$ cat config.mk
export PLATFORM = asap7
export DESIGN_NAME = gen_clk_multi_flat
export DESIGN_NICKNAME = d
export VERILOG_FILES = /design/src/rtl/gen_clk_multi_if.sv /design/src/rtl/gen_clk_multi.sv /design/src/flat_wrapper.sv
export SDC_FILE = /design/constraint.sdc
export NUM_CORES = 1
export LEC_CHECK = 0
export BUFFER_PORTS_ARGS = -buffer_cell BUFx4_ASAP7_75t_R
export CAP_MARGIN = 30
export CORE_AREA = 1 1 5.1 5.3
export CORNER = BC
export CTS_BUF_LIST = BUFx2_ASAP7_75t_R
export DETAILED_ROUTE_END_ITERATION = 10
export DIE_AREA = 0 0 6.1 6.3
export GPL_TIMING_DRIVEN = 0
export MAX_ROUTING_LAYER = M5
export SKIP_LAST_GASP = 1
export SYNTH_ARGS = -nofsm -noshare
export SYNTH_HDL_FRONTEND = slang
export SYNTH_SLANG_ARGS = --single-unit
$ cat constraint.sdc
# times in ps, capacitances in fF
create_clock -name clk_8f -period 140 [get_ports clk_8f]
set_clock_uncertainty 10 [all_clocks]
set_input_delay 42 -clock clk_8f [delete_from_list [all_inputs] [get_ports clk_8f]]
set_output_delay 42 -clock clk_8f [all_outputs]
set_load 2 [all_outputs]
$ cat src/rtl/gen_clk_multi_if.sv
// Run request and divided-clock outputs of gen_clk_multi, grouped for the PHY clocking fabric.
interface gen_clk_multi_if #(
  parameter int unsigned NUM_OUT = 2
) ();
  logic               enable;
  logic [NUM_OUT-1:0] clk_out;
  logic [NUM_OUT-1:0] rise_stb;
  logic               locked;

  modport master (output enable, input clk_out, input rise_stb, input locked);
  modport slave  (input enable, output clk_out, output rise_stb, output locked);
endinterface

$ cat src/rtl/gen_clk_multi.sv
// Divided-clock family generator: clk_out[k] = clk_8f / 2^(FIRST_DIV_LOG2+k), with rise strobes,
// a lock flag and an optional graceful stop that drains to the common low phase.
module gen_clk_multi #(
  parameter int unsigned NUM_OUT        = 2,
  parameter int unsigned FIRST_DIV_LOG2 = 2,
  parameter bit          STOP_MODE      = 1'b0
) (
  input  logic           clk_8f,
  input  logic           reset_L,
  gen_clk_multi_if.slave bus
);

  localparam int unsigned CW  = FIRST_DIV_LOG2 + NUM_OUT - 1;
  localparam int unsigned LSB = FIRST_DIV_LOG2 - 1;

  typedef enum logic [1:0] {StIdle, StRun, StDrain} state_e;

  state_e             state_d, state_q;
  logic [CW-1:0]      cnt_d, cnt_q, nxt;
  logic [NUM_OUT-1:0] clk_out_d, clk_out_q;
  logic [NUM_OUT-1:0] rise_d, rise_q;
  logic               locked_d, locked_q;

  always_comb begin
    state_d   = state_q;
    cnt_d     = cnt_q;
    clk_out_d = clk_out_q;
    rise_d    = '0;
    nxt       = cnt_q + CW'(1);

    unique case (state_q)
      StIdle: begin
        cnt_d     = '0;
        clk_out_d = '0;
        if (bus.enable) state_d = StRun;
      end
      StRun, StDrain: begin
        // Each output is one counter bit, so the family shares a common low at counter wrap.
        cnt_d     = nxt;
        clk_out_d = nxt[CW-1:LSB];
        rise_d    = nxt[CW-1:LSB] & ~clk_out_q;
        if (bus.enable) begin
          state_d = StRun;
        end else if (!STOP_MODE) begin
          state_d   = StIdle;
          cnt_d     = '0;
          clk_out_d = '0;
          rise_d    = '0;
        end else if (nxt == '0) begin
          state_d = StIdle;
        end else begin
          state_d = StDrain;
        end
      end
      default: state_d = StIdle;
    endcase

    locked_d = (state_d == StRun);
  end

  always_ff @(posedge clk_8f or negedge reset_L) begin
    if (!reset_L) begin
      state_q   <= StIdle;
      cnt_q     <= '0;
      clk_out_q <= '0;
      rise_q    <= '0;
      locked_q  <= 1'b0;
    end else begin
      state_q   <= state_d;
      cnt_q     <= cnt_d;
      clk_out_q <= clk_out_d;
      rise_q    <= rise_d;
      locked_q  <= locked_d;
    end
  end

  assign bus.clk_out  = clk_out_q;
  assign bus.rise_stb = rise_q;
  assign bus.locked   = locked_q;

endmodule

$ cat src/flat_wrapper.sv
// flat-port wrapper written by rule: the top's interface ports become plain ports
module gen_clk_multi_flat 
#(
  parameter int unsigned NUM_OUT        = 2,
  parameter int unsigned FIRST_DIV_LOG2 = 2,
  parameter bit          STOP_MODE      = 1'b0
)
  (clk_8f, reset_L, bus_enable, bus_clk_out, bus_rise_stb, bus_locked);
  gen_clk_multi_if #(.NUM_OUT(NUM_OUT)) bus_i ();
  input  logic clk_8f;
  input  logic reset_L;
  input wire logic [$bits(bus_i.enable)-1:0] bus_enable;
  output wire logic [$bits(bus_i.clk_out)-1:0] bus_clk_out;
  output wire logic [$bits(bus_i.rise_stb)-1:0] bus_rise_stb;
  output wire logic [$bits(bus_i.locked)-1:0] bus_locked;
  assign bus_i.enable = bus_enable;
  assign bus_clk_out = bus_i.clk_out;
  assign bus_rise_stb = bus_i.rise_stb;
  assign bus_locked = bus_i.locked;
  gen_clk_multi #(.NUM_OUT(NUM_OUT), .FIRST_DIV_LOG2(FIRST_DIV_LOG2), .STOP_MODE(STOP_MODE)) u_core (.clk_8f(clk_8f), .reset_L(reset_L), .bus(bus_i));
endmodule
==> results of run 1 <==
[metrics by stage]
stage | total power, mW | setup TNS, ps | hold slack (ps) | std cells | setup WS (ps)
floorplan | 0.0533 | 0 | 15.1 | 29 | 6.73
global placement | 0.0601 | -13.8 | 34.1 | 66 | -11.0
detailed placement | 0.0603 | -14.9 | 34.4 | 66 | -11.1
CTS | 0.115 | -15.8 | 2.98 | 71 | -8.77
global route | 0.117 | -27.5 | 2.55 | 71 | -10.8
finish | 0.114 | -14.7 | 3.37 | 71 | -8.59
[layout by cell type (no fill, tap or decap), drive strengths merged]
master     synthesis  layout
OR3                1       1
AND3               2       2
AND4               2       2
AND5               1       1
TIEHI              1       6
DFFASRHQN          6       6
OAI21              1       1
INV                6       6
XOR2               1       1
BUF                3      15
[power by group]
group / switching [mW] / internal, mW
logic: 0.00877 / 0.00890
registers: 0.00206 / 0.0424
clock network: 0.0231 / 0.0284
total: 0.0339 / 0.0797
[what timing repair did]
item	4_1_cts	5_1_grt
setup endpoints to repair	5	5
setup buffers	4	0
gates resized for setup	7	0
pin swaps	0	0
[sequential cells by signal, summed over array words and instances, names as in the netlist]
signal               cells
u_core.cnt_q             1
u_core.bus.clk_out       2
u_core.bus.locked        1
u_core.bus.rise_stb      2
[final timing paths]
check	cells past startpoint	end
min reg2reg	1	u_core.cnt_q[0]
min	1	u_core.bus.rise_stb[0]
min in group clk_8f	2	u_core.bus.clk_out[0]
max in group asynchronous	1	u_core.bus.clk_out[0]
max	2	bus_clk_out[0]
max reg2reg	3	u_core.bus.clk_out[1]
[synth_stat cells]
master / count / area share (%)
AND3x1_ASAP7_75t_R: 2 / 4.5
AND4x1_ASAP7_75t_R: 1 / 2.6
INVx1_ASAP7_75t_R: 4 / 4.5
BUFx2_ASAP7_75t_R: 3 / 5.6
OAI21x1_ASAP7_75t_R: 1 / 3.0
AND5x2_ASAP7_75t_R: 1 / 7.5
TIEHIx1_ASAP7_75t_R: 1 / 1.1
INVx3_ASAP7_75t_R: 1 / 1.9
DFFASRHQNx1_ASAP7_75t_R: 6 / 58
AND4x2_ASAP7_75t_R: 1 / 3.0
INVx2_ASAP7_75t_R: 1 / 1.5
XOR2x1_ASAP7_75t_R: 1 / 4.5
OR3x1_ASAP7_75t_R: 1 / 2.2
[worst max-delay path, cell delays in order, from the launching register on]
cell and delay (ps):
DFFASRHQNx1_ASAP7_75t_R 48, INVx3_ASAP7_75t_R 9, BUFx6f_ASAP7_75t_R 13
[final cells by class]
cell class	instances	share of cell area, %
buffer	1	1.16
clock buffer	3	3.49
inverter	6	4.88
multi-input combinational	8	17.0
sequential	6	36.3
tap	30	14.0
tie	6	4.19
timing repair buffer	11	19.1
[metal layers]
| metal | routed length (um) | part of all wire [%] |
|---|---|---|
| M4 | 8 | 12 |
| M2 | 23 | 35 |
| M3 | 31 | 48 |
| M6 | 0 | 0 |
| M5 | 1 | 1.5 |
| M7 | 0 | 0 |
[cell families after synthesis]
logic type / after synthesis / synth area share (%)
buf+inv: 9 / 13.4
compound gates: 1 / 2.99
other cells: 1 / 1.12
xor+xnor: 1 / 4.48
simple gates: 6 / 19.8
flops: 6 / 58.2
==> reports/metrics.cfg, run 1 <==
[setup_path]
regToRegStartpoint = u_core.bus.clk_out[0]
crit_path_end_kind = output pin
timing.critical_path.arrival_ps = 97
worst_ep_required_ps = 88
worstSetupStartpointType = register
setup.worst_path.start = u_core.bus.clk_out[0]
critPathKind = register to output pin
rrSetupSlack_ps = 10
worst_path_fanout_max = 2

[timing]
maximum_clock_frequency_ghz = 6.73
final_cycle_utilization_of_the_critical_path_pct = 106
report.final.hold_viol_count = 0
tightest_slew_ps = 43.9
post-route-worst-setup-slack_ps = -8.59
rsz0062_at_grt = true
finalCriticalPeriod_ps = 149
finish_stage_setup_viols = 3
finalMaxSlewViolations = 0
worst_case_headroom_to_the_max_slew_limit_pct = 86.3

[grt]
global_route.peak_usage_layer = M3
grt_first_pass_wirelength_um = 106
grt_use_m2_pct = 3.74
gr-total-overflow = 0
grt_start_max_net_pins = 7
via_count_of_the_first_global_routing_pass = 281
grtUsagem3_pct = 4.48
track_usage_pct = 3.16
groute.layer.m4.usage_pct = 2.29

[logic_synthesis]
synth_seq_area_share_pct = 58.2
syn_area_um2 = 3.91
synth_seq_cells = 6
syn-instance-count = 24
synth.yosys.warnings = 1
syn-mean-instance-area_um2 = 0.163
synthDistinctLibCells = 13

[pwr]
pwr_density_cell_nw_per_um2 = 18100
p_leak_nw = 2.88
max-vdd-ir-drop_mv = 3.23

[clock_tree]
cts_made_buffers = 3
clock_sinks = 6
cts.htree.levels = 1
post_cts_hold_buffer_count = 0
clk_pin_slew_worst_paths_ps = 9
cts_tree = done
clk_latency_ps = 26
ctsLongestPathBuffers = 2
clock-root-buffer = BUFx2_ASAP7_75t_R

[cells_and_area]
num_antenna_cells = 0
fill_cells = 86
area_of_all_sequential_standard_cells_um2 = 2.27
area_growth_syn_to_layout_pct = 60.5
finish.utilization_pct = 38.2
layout.cell_area.non_filler_um2 = 6.27
num-nets-final = 46
drive_above_1_share_pct = 46.3
area_of_the_multi_input_gates_um2 = 1.06

[flow_run]
max_cap_violations = 0

[detailed_routing]
drt_iter0_markers = 0
via_count = 273
drt-wirelength-per-cell_um = 0.915
vias_per_cell = 3.85
finalWirelength_um = 65
drt_pre_antenna_iters = 1
drc = 0
route.antenna.remaining_nets = 0

[die]
initial_utilization_pct = 23.8
core_area_um2 = 16.4
die_h_um = 6.30
die_area_um2 = 38.4
std_cell_rows = 15
floorplan.die.width_um = 6.10
ioPinCount = 8

[outcome]
result_of_the_run = finished, violations left
violations = negative setup slack

[placement]
io_buffers = 7
globalplace.congestion = 0.471
place_area_um2 = 5.72
detailed_place_hpwl_um = 47.4

[hold_path]
hold_path_class = primary input to asynchronous set/reset pin

(Power assumes the default switching activity.)
==> inputs of run 2 (changes only) <==
--- a/config.mk
+++ b/config.mk
@@ -16,2 +16,3 @@
 export MAX_ROUTING_LAYER = M5
+export PLACE_DENSITY = 0.55
 export SKIP_LAST_GASP = 1
--- a/constraint.sdc
+++ b/constraint.sdc
@@ -5,2 +5,2 @@
 set_output_delay 42 -clock clk_8f [all_outputs]
-set_load 2 [all_outputs]
+set_load 0.5 [all_outputs]
==> run 2 against run 1 <==
Compared with the run above: the run still ends with negative setup slack unresolved; register-to-register slack about the same; core utilization down 0.18 points; non-clock buffer count unchanged; first-iteration DRC count up 4; final area down 0.47%; sequential cell count unchanged; via count down 3.3%; setup slack better by 0.95 ps; fmax up 0.64%; clock power down 2%; global-route usage about the same; worst hold slack worse by 0.22 ps; critical endpoint unchanged.
==> reports/metrics.cfg, run 2 (synthesis gave the netlist of run 1 again) <==
[hold_path]
hold_path_class = primary input to asynchronous set/reset pin

[setup_path]
cell_depth_of_the_worst_flop_to_flop_path = 3
regToRegStartpoint = u_core.bus.clk_out[0]
timing.critical_path.arrival_ps = 96
worst_ep_required_ps = 88
crit_path_end_kind = output pin
reg2reg_to = u_core.bus.clk_out[1]
worst_path_fanout_max = 2
critPathKind = register to output pin
worstSetupStartpointType = register
rrSetupSlack_ps = 10

[die]
floorplan.die.width_um = 6.10
core_area_um2 = 16.4
die_h_um = 6.30
ioPinCount = 8
std_cell_rows = 15
die_area_um2 = 38.4
initial_utilization_pct = 23.8

[cells_and_area]
fill_cells = 94
finish.utilization_pct = 38.0
area_growth_syn_to_layout_pct = 59.7
num-nets-final = 46
area_of_the_multi_input_gates_um2 = 1.06
layout.cells.most_common_list = DFFASRHQNx1_ASAP7_75t_R (6), TIEHIx1_ASAP7_75t_R (6)
layout.cell_area.non_filler_um2 = 6.24
drive_above_1_share_pct = 46.3
area_of_all_sequential_standard_cells_um2 = 2.27
stdcell_count = 71
num_antenna_cells = 0

[clock_tree]
cts_made_buffers = 3
cts_tree = done
clk_latency_ps = 26
clock-root-buffer = BUFx2_ASAP7_75t_R
cts.htree.levels = 1
clk_pin_slew_worst_paths_ps = 9
ctsLongestPathBuffers = 2
clock_sinks = 6

[placement]
placement.setup.worst_slack_ps = -9.94
place_area_um2 = 5.72
globalplace.congestion = 0.468
io_buffers = 7
detailed_place_hpwl_um = 50.9
dp_cells = 66

[detailed_routing]
finalWirelength_um = 63
vias_per_cell = 3.72
route.antenna.remaining_nets = 0
via_count = 264
drt_pre_antenna_iters = 2
drt_iter0_markers = 4
drc = 0
drt-wirelength-per-cell_um = 0.887

[outcome]
violations = negative setup slack
result_of_the_run = finished, violations left

[grt]
track_usage_pct = 3.21
via_count_of_the_first_global_routing_pass = 275
grt_first_pass_wirelength_um = 104
gr-total-overflow = 0
grt_start_max_net_pins = 7

[timing]
worst_hold_slack_ps = 3.15
finalMaxSlewViolations = 0
report.final.hold_viol_count = 0
final_cycle_utilization_of_the_critical_path_pct = 105
finalCriticalPeriod_ps = 148
finish_stage_setup_viols = 3
post-route-worst-setup-slack_ps = -7.64
tightest_slew_ps = 44.6
fin_tns_setup_ps = -12.5
worst_case_headroom_to_the_max_slew_limit_pct = 86.1
rsz0062_at_grt = true
maximum_clock_frequency_ghz = 6.77

[pwr]
p_leak_nw = 2.84
combinationalPowerShare_pct = 14.7
reported_net_switching_power_mw = 0.0323
pwr_density_cell_nw_per_um2 = 17900
p_sw_share_pct = 28.9
max-vdd-ir-drop_mv = 2.43
power.internal_mw = 0.0793
report.power.total_mw = 0.112
clock_power_share_pct = 45.4
seq_power_share_pct = 39.9

[flow_run]
max_cap_violations = 0

-- run 2: what timing repair did --
item / in CTS / in global routing
resized for setup: 6 / 0
endpoints found under the setup margin: 5 / 5
setup buffers: 4 / 0
hold buffers: 0 / 0
-- run 2: worst max-delay path by stage --
stage | start | to | slack [ps] | depth (start not counted)
after floorplan | u_core.bus.clk_out[0] | bus_clk_out[0] | 9 | 2
after global placement | u_core.bus.clk_out[0] | bus_clk_out[0] | -10 | 3
after detailed placement | u_core.bus.clk_out[0] | bus_clk_out[0] | -10 | 3
after CTS | u_core.bus.clk_out[0] | bus_clk_out[0] | -8 | 2
after global routing | u_core.bus.clk_out[0] | bus_clk_out[0] | -11 | 2
final | u_core.bus.clk_out[0] | bus_clk_out[0] | -8 | 2
-- run 2: worst max-delay path, cell delays in order (launching register included) --
cell                     delay [ps]
DFFASRHQNx1_ASAP7_75t_R          48
INVx3_ASAP7_75t_R                 9
BUFx6f_ASAP7_75t_R               12
-- run 2: power by group through the flow --
stage          logic [mW]  registers (mW)  clock network, mW
3_3_place_gp       0.0137          0.0457                  0
3_5_place_dp       0.0139          0.0457                  0
6_report           0.0164          0.0445             0.0506
4_1_cts            0.0165          0.0445             0.0514
2_1_floorplan     0.00707          0.0455                  0
5_1_grt            0.0172          0.0446             0.0543
-- run 2: layout make-up --
type	instances	area share [%]
plain buffers	1	1.17
clock buffers	3	3.50
flip-flops and latches	6	36.4
tie cells	6	4.21
multi-input cells	8	17.1
well taps	30	14.0
repair buffers	11	18.7
inverters	6	4.91
-- run 2: metal layers --
metal / wire length (um) / track usage, % / share of wire, % / up-vias
M1: - / - / - / 100
M2: 19 / 3.51 / 30 / 139
M3: 33 / 4.64 / 52 / 17
M4: 4 / 0.917 / 6.3 / 8
M5: 5 / 3.16 / 7.9 / 0
M6: 0 / - / 0 / 0
M7: 0 / - / 0 / -
